$ cat src/rtl/packet_filter_port_arbiter.sv
`default_nettype none
// ============================================================================
// Module   : packet_filter_port_arbiter
// Brief    : Packet-granular round-robin arbiter that merges NUM_CMAC_PORT
//            AXI-Stream RX ports onto the single-lane filter pipeline input.
//            One port is granted per packet; the grant is held until that
//            port's tlast beat is accepted, then priority rotates.
//            Per-port forwarded-packet counters are kept.
// Revision : 1.0 - initial release
// ============================================================================
module packet_filter_port_arbiter #(
    parameter int NUM_CMAC_PORT = 1,
    parameter int DATA_WIDTH    = 512,
    parameter int KEEP_WIDTH    = 64,
    localparam int c_IDX_W      = (NUM_CMAC_PORT > 1) ? $clog2(NUM_CMAC_PORT) : 1
) (
    input  logic                              axis_aclk,
    input  logic                              box_rstn,

    input  logic [NUM_CMAC_PORT-1:0]          s_axis_tvalid,
    input  logic [DATA_WIDTH*NUM_CMAC_PORT-1:0] s_axis_tdata,
    input  logic [KEEP_WIDTH*NUM_CMAC_PORT-1:0] s_axis_tkeep,
    input  logic [NUM_CMAC_PORT-1:0]          s_axis_tlast,
    input  logic [16*NUM_CMAC_PORT-1:0]       s_axis_tuser_size,
    input  logic [16*NUM_CMAC_PORT-1:0]       s_axis_tuser_src,
    input  logic [16*NUM_CMAC_PORT-1:0]       s_axis_tuser_dst,
    output logic [NUM_CMAC_PORT-1:0]          s_axis_tready,

    output logic                              m_axis_tvalid,
    output logic [DATA_WIDTH-1:0]             m_axis_tdata,
    output logic [KEEP_WIDTH-1:0]             m_axis_tkeep,
    output logic                              m_axis_tlast,
    output logic [15:0]                       m_axis_tuser_size,
    output logic [15:0]                       m_axis_tuser_src,
    output logic [15:0]                       m_axis_tuser_dst,
    input  logic                              m_axis_tready,

    output logic [c_IDX_W-1:0]                grant_idx,
    output logic                              busy,
    output logic [32*NUM_CMAC_PORT-1:0]       cnt_pkt
);

    // Slot table is padded to a power of two so the grant index addresses it
    // with an exactly matching width; padding slots never request.
    localparam int c_NUM_SLOT = 1 << c_IDX_W;

    localparam logic [0:0] c_ST_IDLE = 1'b0;
    localparam logic [0:0] c_ST_BUSY = 1'b1;

    logic [0:0]                r_state;
    logic [0:0]                w_state_nxt;
    logic [c_IDX_W-1:0]        r_grant_idx;
    logic [c_IDX_W-1:0]        r_last_grant;
    logic [32*NUM_CMAC_PORT-1:0] r_cnt_pkt;

    logic [c_NUM_SLOT-1:0]     w_slot_valid;
    logic [c_NUM_SLOT-1:0]     w_slot_last;
    logic [DATA_WIDTH-1:0]     w_slot_data [c_NUM_SLOT];
    logic [KEEP_WIDTH-1:0]     w_slot_keep [c_NUM_SLOT];
    logic [15:0]               w_slot_size [c_NUM_SLOT];
    logic [15:0]               w_slot_src  [c_NUM_SLOT];
    logic [15:0]               w_slot_dst  [c_NUM_SLOT];

    int                        w_base;
    logic [2*NUM_CMAC_PORT-1:0] w_req_dbl;
    logic [2*NUM_CMAC_PORT-1:0] w_req_shift;
    logic [NUM_CMAC_PORT-1:0]  w_req_rot;
    logic                      w_any_req;
    logic [c_IDX_W-1:0]        w_sel_idx;
    logic                      w_done;

    // Unpack the flat per-port buses into indexable slots
    for (genvar i = 0; i < c_NUM_SLOT; i++) begin : g_slot
        if (i < NUM_CMAC_PORT) begin : g_port
            assign w_slot_valid[i] = s_axis_tvalid[i];
            assign w_slot_last[i]  = s_axis_tlast[i];
            assign w_slot_data[i]  = s_axis_tdata[i*DATA_WIDTH +: DATA_WIDTH];
            assign w_slot_keep[i]  = s_axis_tkeep[i*KEEP_WIDTH +: KEEP_WIDTH];
            assign w_slot_size[i]  = s_axis_tuser_size[i*16 +: 16];
            assign w_slot_src[i]   = s_axis_tuser_src[i*16 +: 16];
            assign w_slot_dst[i]   = s_axis_tuser_dst[i*16 +: 16];
        end else begin : g_pad
            assign w_slot_valid[i] = 1'b0;
            assign w_slot_last[i]  = 1'b0;
            assign w_slot_data[i]  = '0;
            assign w_slot_keep[i]  = '0;
            assign w_slot_size[i]  = '0;
            assign w_slot_src[i]   = '0;
            assign w_slot_dst[i]   = '0;
        end
    end

    // Round-robin pick: rotate requests so the port after last_grant is bit 0,
    // then take the lowest set bit
    always_comb begin
        w_base      = (int'(r_last_grant) + 1) % NUM_CMAC_PORT;
        w_req_dbl   = {s_axis_tvalid, s_axis_tvalid};
        w_req_shift = w_req_dbl >> w_base;
        w_req_rot   = w_req_shift[NUM_CMAC_PORT-1:0];
        w_any_req   = |w_req_rot;
        w_sel_idx   = '0;
        for (int k = NUM_CMAC_PORT - 1; k >= 0; k--) begin
            if (w_req_rot[k]) begin
                w_sel_idx = c_IDX_W'((w_base + k) % NUM_CMAC_PORT);
            end
        end
    end

    // Packet ends when the granted port's tlast beat is accepted downstream
    assign w_done = (r_state == c_ST_BUSY) && w_slot_valid[r_grant_idx]
                    && w_slot_last[r_grant_idx] && m_axis_tready;

    // State register
    always_ff @(posedge axis_aclk or negedge box_rstn) begin
        if (!box_rstn) begin
            r_state <= c_ST_IDLE;
        end else begin
            r_state <= w_state_nxt;
        end
    end

    // Next-state: IDLE arbitrates for one cycle, BUSY holds until tlast accepted
    always_comb begin
        w_state_nxt = r_state;
        case (r_state)
            c_ST_IDLE: if (w_any_req) w_state_nxt = c_ST_BUSY;
            c_ST_BUSY: if (w_done)    w_state_nxt = c_ST_IDLE;
            default:                  w_state_nxt = c_ST_IDLE;
        endcase
    end

    // Outputs: valid/ready only pass through for the granted port while BUSY
    always_comb begin
        busy          = (r_state == c_ST_BUSY);
        m_axis_tvalid = 1'b0;
        s_axis_tready = '0;
        if (r_state == c_ST_BUSY) begin
            m_axis_tvalid = w_slot_valid[r_grant_idx];
            for (int i = 0; i < NUM_CMAC_PORT; i++) begin
                if (r_grant_idx == c_IDX_W'(i)) begin
                    s_axis_tready[i] = m_axis_tready;
                end
            end
        end
    end

    // Grant and rotation pointer: grant latched on arbitration, pointer on tlast
    always_ff @(posedge axis_aclk or negedge box_rstn) begin
        if (!box_rstn) begin
            r_grant_idx  <= '0;
            r_last_grant <= c_IDX_W'(NUM_CMAC_PORT - 1);
        end else begin
            if ((r_state == c_ST_IDLE) && w_any_req) begin
                r_grant_idx <= w_sel_idx;
            end
            if (w_done) begin
                r_last_grant <= r_grant_idx;
            end
        end
    end

    // Per-port forwarded packet counters, free-running wrap at 2^32
    always_ff @(posedge axis_aclk or negedge box_rstn) begin
        if (!box_rstn) begin
            r_cnt_pkt <= '0;
        end else if (w_done) begin
            for (int i = 0; i < NUM_CMAC_PORT; i++) begin
                if (r_grant_idx == c_IDX_W'(i)) begin
                    r_cnt_pkt[i*32 +: 32] <= r_cnt_pkt[i*32 +: 32] + 32'd1;
                end
            end
        end
    end

    // Zero-latency payload mux from the granted port
    assign m_axis_tdata      = w_slot_data[r_grant_idx];
    assign m_axis_tkeep      = w_slot_keep[r_grant_idx];
    assign m_axis_tlast      = w_slot_last[r_grant_idx];
    assign m_axis_tuser_size = w_slot_size[r_grant_idx];
    assign m_axis_tuser_src  = w_slot_src[r_grant_idx];
    assign m_axis_tuser_dst  = w_slot_dst[r_grant_idx];

    assign grant_idx = r_grant_idx;
    assign cnt_pkt   = r_cnt_pkt;

endmodule
`default_nettype wire

$ cat config.mk
export PLATFORM = ihp-sg13g2
export DESIGN_NAME = packet_filter_port_arbiter
export DESIGN_NICKNAME = d
export VERILOG_FILES = /design/src/rtl/packet_filter_port_arbiter.sv
export SDC_FILE = /design/constraint.sdc
export NUM_CORES = 1
export LEC_CHECK = 0
export BUFFER_PORTS_ARGS = -buffer_cell sg13g2_buf_2
export CAP_MARGIN = 25
export CORE_AREA = 22 22 420 423
export DETAILED_ROUTE_END_ITERATION = 8
export DIE_AREA = 0 0 442 445
export PLACE_DENSITY_LB_ADDON = 0.3
export SLEW_MARGIN = 20
export SYNTH_ARGS = -nofsm -noshare
export SYNTH_HDL_FRONTEND = slang
export SYNTH_SLANG_ARGS = --single-unit
$ cat constraint.sdc
create_clock -name axis_aclk -period 1.4 [get_ports axis_aclk]
set_input_delay 0.28 -clock axis_aclk [delete_from_list [all_inputs] [get_ports axis_aclk]]
set_output_delay 0.28 -clock axis_aclk [all_outputs]
set_load 0.01 [all_outputs]
==> results of run 1 <==
## logic make-up after synthesis
family,after synthesis
other,1
DFF,33
AOI/OAI and AO/OA,1
and+or+nand+nor,59
buffers and inverters,640
xor gates and xnor gates,32
## placed cells by master, fill, tap and decap left out, drive strengths merged
master | netlist | layout
nor2 | 6 | 6
buf | 630 | 71
xor2 | 16 | 16
o21ai | 1 | 1
and2 | 3 | 3
dfrbpq | 33 | 33
and3 | 2 | 2
and4 | 5 | 5
nand2 | 10 | 10
nor4 | 4 | 4
tielo | 1 | 1
xnor2 | 16 | 16
or4 | 1 | 1
or3 | 1 | 1
nor3 | 12 | 12
nand4 | 7 | 7
nand3 | 8 | 8
inv | 10 | 17
## how the worst min path moves through the flow
stage                              to        start
final                     cnt_pkt[31]  cnt_pkt[31]
after global routing      cnt_pkt[31]  cnt_pkt[31]
after CTS                 cnt_pkt[31]  cnt_pkt[31]
after detailed placement  cnt_pkt[31]  cnt_pkt[31]
after global placement    cnt_pkt[31]  cnt_pkt[31]
after floorplan           cnt_pkt[31]  cnt_pkt[31]
## critical path, stage by stage, from the launching register on
cell and delay, ns:
dfrbpq_1 0.25, and4_2 0.24, nand3_1 0.30, nor4_1 0.23, xor2_1 0.15
## state kept, by name, summed over array words and instances (netlist names)
| signal | flops |
|---|---|
| busy | 1 |
| cnt_pkt | 32 |
## metrics by stage
stage          TNS [ns]  hold WS [ns]
3_5_place_dp   -0.00410         0.273
5_1_grt               0         0.300
6_report              0         0.277
4_1_cts               0         0.279
3_3_place_gp    -0.0309         0.274
2_1_floorplan         0         0.281
## per-layer routing
metal	vias to the layer above	global-route usage (%)
Metal1	647	-
Metal4	8	1.38
Metal3	186	19.0
Metal5	-	0.148
Metal2	1366	20.2
## report_power, final
group          internal [µW]  switching [µW]  total, µW
registers               1340            36.7       1370
logic                   81.0             113        194
clock network            947             365       1320
## final cells by class
cell class / count / share of cell area (%)
clock buffer: 9 / 11.0
sequential: 33 / 43.4
inverter: 10 / 1.46
tie: 1 / 0.195
timing repair buffer: 62 / 14.5
clock inverter: 7 / 1.02
multi-input combinational: 92 / 28.5
==> flow_summary.ini, run 1 <==
[critical_path]
cp.arrival_ns = 1.32
r2r_slack_ns = 0.12
regToRegStartpoint = cnt_pkt[10]
crit_required_ns = 1.44
critPathKind = register to register
r2r-end = cnt_pkt[29]
crit_path_start = cnt_pkt[10]
worst_setup_path_start_kind = register
crit_fanout = 7
crit_path_end_kind = register
reg2reg_depth = 4
endpoint = cnt_pkt[29]

[clocking]
cts-buffers-inserted = 9
clkSinkCount = 33
post_cts_resized = 0
clk_pin_slew_ns = 0.02
h-tree-depth = 3
holdBufCountCts = 0
post_cts.repair.setup_buffers = 0
cts_tree = built
clock_latency_ns = 0.16
cts_max_path_buffers = 2
root_buffer = buf_16

[yosys]
synth_compound_area_share_pct = 0.124
synth_common_cells = 627 x buf_1, 33 x dfrbpq_1, 16 x xnor2_1, 16 x xor2_1, 11 x nor3_1
netlist_area_um2 = 7340
yosys.area_share.xor_xnor_pct = 6.32
synthTopCellsByArea = buf_1 62%, dfrbpq_1 22%, xnor2_1 3.2%, xor2_1 3.2%, nor3_1 1.4%
synth.most_common_cell = buf_1
yosysWarnings = 1
synth_comb_area_leader = buffers and inverters
seq_area_frac_synth_pct = 22.0
yosys_register_bits = 33
yosys_most_used_dff = dfrbpq_1
synth-simple-area-share_pct = 8.03
synth.top_cell.area_share_pct = 62.0
synth_top_area_cell = buf_1
synthMuxAreaShare_pct = 0
synth_area_per_cell_um2 = 9.59
netlist_instances = 766
syn_nets = 1395
synth_cell_type_count = 23

[global_route]
grtUsageTotal_pct = 10.2
grt_pass1_vias = 2346
grt_antenna_before_repair = 0
grt_overflow = 0
grt_max_degree = 9
grt_pass1_wl_um = 166000

[placed_design]
gp_congestion = 0.911
dpl.hpwl_um = 157000
dp_slack_ns = -0.00315
io_buffers = 40
dp.cells = 198
dpl_cell_area_um2 = 3280

[floorplanning]
num_rows = 105
dieArea_um2 = 197000
tapCellCount = 0
initial_core_util_pct = 4.65
coreArea_um2 = 158000
pin_count = 1290
dieWidth_um = 442
die_h_um = 445

[status]
status = completed

[drt]
initialDrtViolationCount = 190
wl_metal2_um = 70200
wl_metal3_um = 83200
vias = 2207
drt_wl_total_um = 159000
topRoutingLayerUsed = Metal5
remaining_drc_errors = 0
wire_per_inst_um = 742
routed_via_density = 10.3
wl_metal4_um = 4760
ant_nets = 0
firstDrtPassIters = 4

[finish]
fin_nets = 838
fin_cells = 214
area_growth_pct = -49.3
fillers = 12400
multi_input_area_um2 = 1060
drive_gt1_share_pct = 25.7
antenna_cells = 0
seqCellArea_um2 = 1620
final_core_util_pct = 2.36
design_area_um2 = 3730

[timing]
tightest_slew_ns = 0.323
rsz0062_at_grt = no
fanout_violations = 0
slew_headroom_pct = 87.1
setup_slack_ns = 0.116
slew_viol_final = 0
fin_crit_ns = 1.28
min_period_over_period_pct = 91.7
finClkSkew_ns = 0.00259
maxClockFrequency_ghz = 0.779
hold_viol = 0
setup_viol = 0

[worst_hold_path]
hold_class = register to register
hold_depth = 1

[flow_run]
cap_violations = 0

[power_and_ir_drop]
peakVddDrop_mv = 4.69
power_uw = 2890
pwr_density_cell_nw_per_um2 = 775
total_leakage_power_uw = 9.60
Note: power is estimated with default switching activity, not from simulation.
==> inputs of run 2 (changes only) <==
Settings changed: PLACE_DENSITY_LB_ADDON 0.3 to unset.
==> run 2 against run 1 <==
Net effect: cell area shrank 0.54%; die area is the same; cell count down 1.4%; sequential power about the same; non-clock buffer count fell by 3; setup slack improved by 0.037 ns.
==> flow_summary.ini, run 2 (synthesized netlist as in run 1, its figures left out) <==
[finish]
fin_nets = 835
mostFrequentLayoutCell = buf_2
largest_reg_flops = 32
fillers = 12400
final_core_util_pct = 2.35
antenna_cells = 0
drive_gt1_share_pct = 26.5
final_cell_mix = 42 x buf_2, 33 x dfrbpq_1, 17 x inv_1, 16 x xor2_1, 16 x xnor2_1
area_growth_pct = -49.5

[floorplanning]
tapCellCount = 0
dieArea_um2 = 197000
pin_count = 1290
dieWidth_um = 442
initial_core_util_pct = 4.65
die_h_um = 445
num_rows = 105
coreArea_um2 = 158000

[timing]
slew_headroom_pct = 88.1
hold_viol = 0
slew_viol_final = 0
min_period_over_period_pct = 89.1
tightest_slew_ns = 0.297
rsz0062_at_grt = no
setup_viol = 0
fanout_violations = 0
fin_crit_ns = 1.25
maxClockFrequency_ghz = 0.802
hold_slack_ns = 0.280
setup_slack_ns = 0.153
finClkSkew_ns = 0.00222

[drt]
drt_wl_total_um = 174000
vias = 2274
initialDrtViolationCount = 209
wl_metal3_um = 92800
wl_metal4_um = 4310
routed_via_density = 10.8
remaining_drc_errors = 0
firstDrtPassIters = 4
ant_nets = 0
wire_per_inst_um = 825
wl_metal2_um = 76400

[global_route]
grt_pass1_vias = 2340
grt_max_degree = 9
grt_overflow = 0
grt_pass1_wl_um = 181000
grt_antenna_before_repair = 0
grtUsageTotal_pct = 11.1

[clocking]
cts_max_path_buffers = 2
cts-buffers-inserted = 9
clk_pin_slew_ns = 0.02
clkSinkCount = 33
root_buffer = buf_16
post_cts_resized = 0
post_cts.repair.setup_buffers = 0
holdBufCountCts = 0
h-tree-depth = 3
cts_tree = built
clock_latency_ns = 0.16

[placed_design]
dp_slack_ns = -0.000745
gp_congestion = 0.825
io_buffers = 40
dpl.hpwl_um = 172000

[worst_hold_path]
hold_class = register to register

[power_and_ir_drop]
total_leakage_power_uw = 9.60
pwr_density_cell_nw_per_um2 = 776
peakVddDrop_mv = 4.76

[critical_path]
critPathKind = register to register
worst_setup_path_start_kind = register
worstPathCellList = nand3_1 > or3_1 > buf_4 > nor3_1 > xor2_1
cp_num_buf_inv = 1
crit_required_ns = 1.43
crit_fanout = 7
crit_path_end_kind = register
cp_slowest_cell = or3_1
crit_family = simple AND/OR/NAND/NOR gates
cp.arrival_ns = 1.28
critPathMaxStageDelay_ns = 0.29

[flow_run]
cap_violations = 0

[status]
status = completed
[run 2: where the power goes]
group	switching, µW	total (µW)	internal (µW)
Clock	361	1320	947
Sequential	56.1	1390	1340
Combinational	93.6	167	73.0
[run 2: worst paths after layout]
path | cells after the start | slack, ns | startpoint | to
max | 5 | 0.15 | cnt_pkt[5] | cnt_pkt[21]
min | 1 | 0.28 | cnt_pkt[31] | cnt_pkt[31]
max reg2reg | 5 | 0.15 | cnt_pkt[5] | cnt_pkt[21]
min reg2reg | 1 | 0.28 | cnt_pkt[31] | cnt_pkt[31]
max in group asynchronous | 3 | 0.69 | box_rstn | cnt_pkt[18]
min in group asynchronous | 1 | 0.36 | box_rstn | cnt_pkt[27]
[run 2: per-layer routing]
layer	track usage [%]	part of all wire, %
Metal2	21.8	44
Metal3	21.3	53
Metal4	1.27	2.5
Metal5	0.148	0.36
[run 2: area by class of cell]
| class | instances | area, µm² | share of cell area, % |
|---|---|---|---|
| multi-input cells | 92 | 1060 | 28.7 |
| repair buffers | 59 | 519 | 14.0 |
| inverters | 10 | 54.4 | 1.47 |
| clock inverters | 7 | 38.1 | 1.03 |
| flip-flops and latches | 33 | 1620 | 43.6 |
| clock buffers | 9 | 408 | 11.0 |
| tie cells | 1 | 7.26 | 0.196 |
[run 2: metrics by stage]
stage	total power (µW)	instance area, µm²	TNS [ns]	instances
global placement	1560	3260	0	195
finish	2880	3710	0	211
detailed placement	1560	3260	-0.000745	195
CTS	2870	3710	0	211
floorplan	2030	7340	0	766
global route	2920	3710	0	211
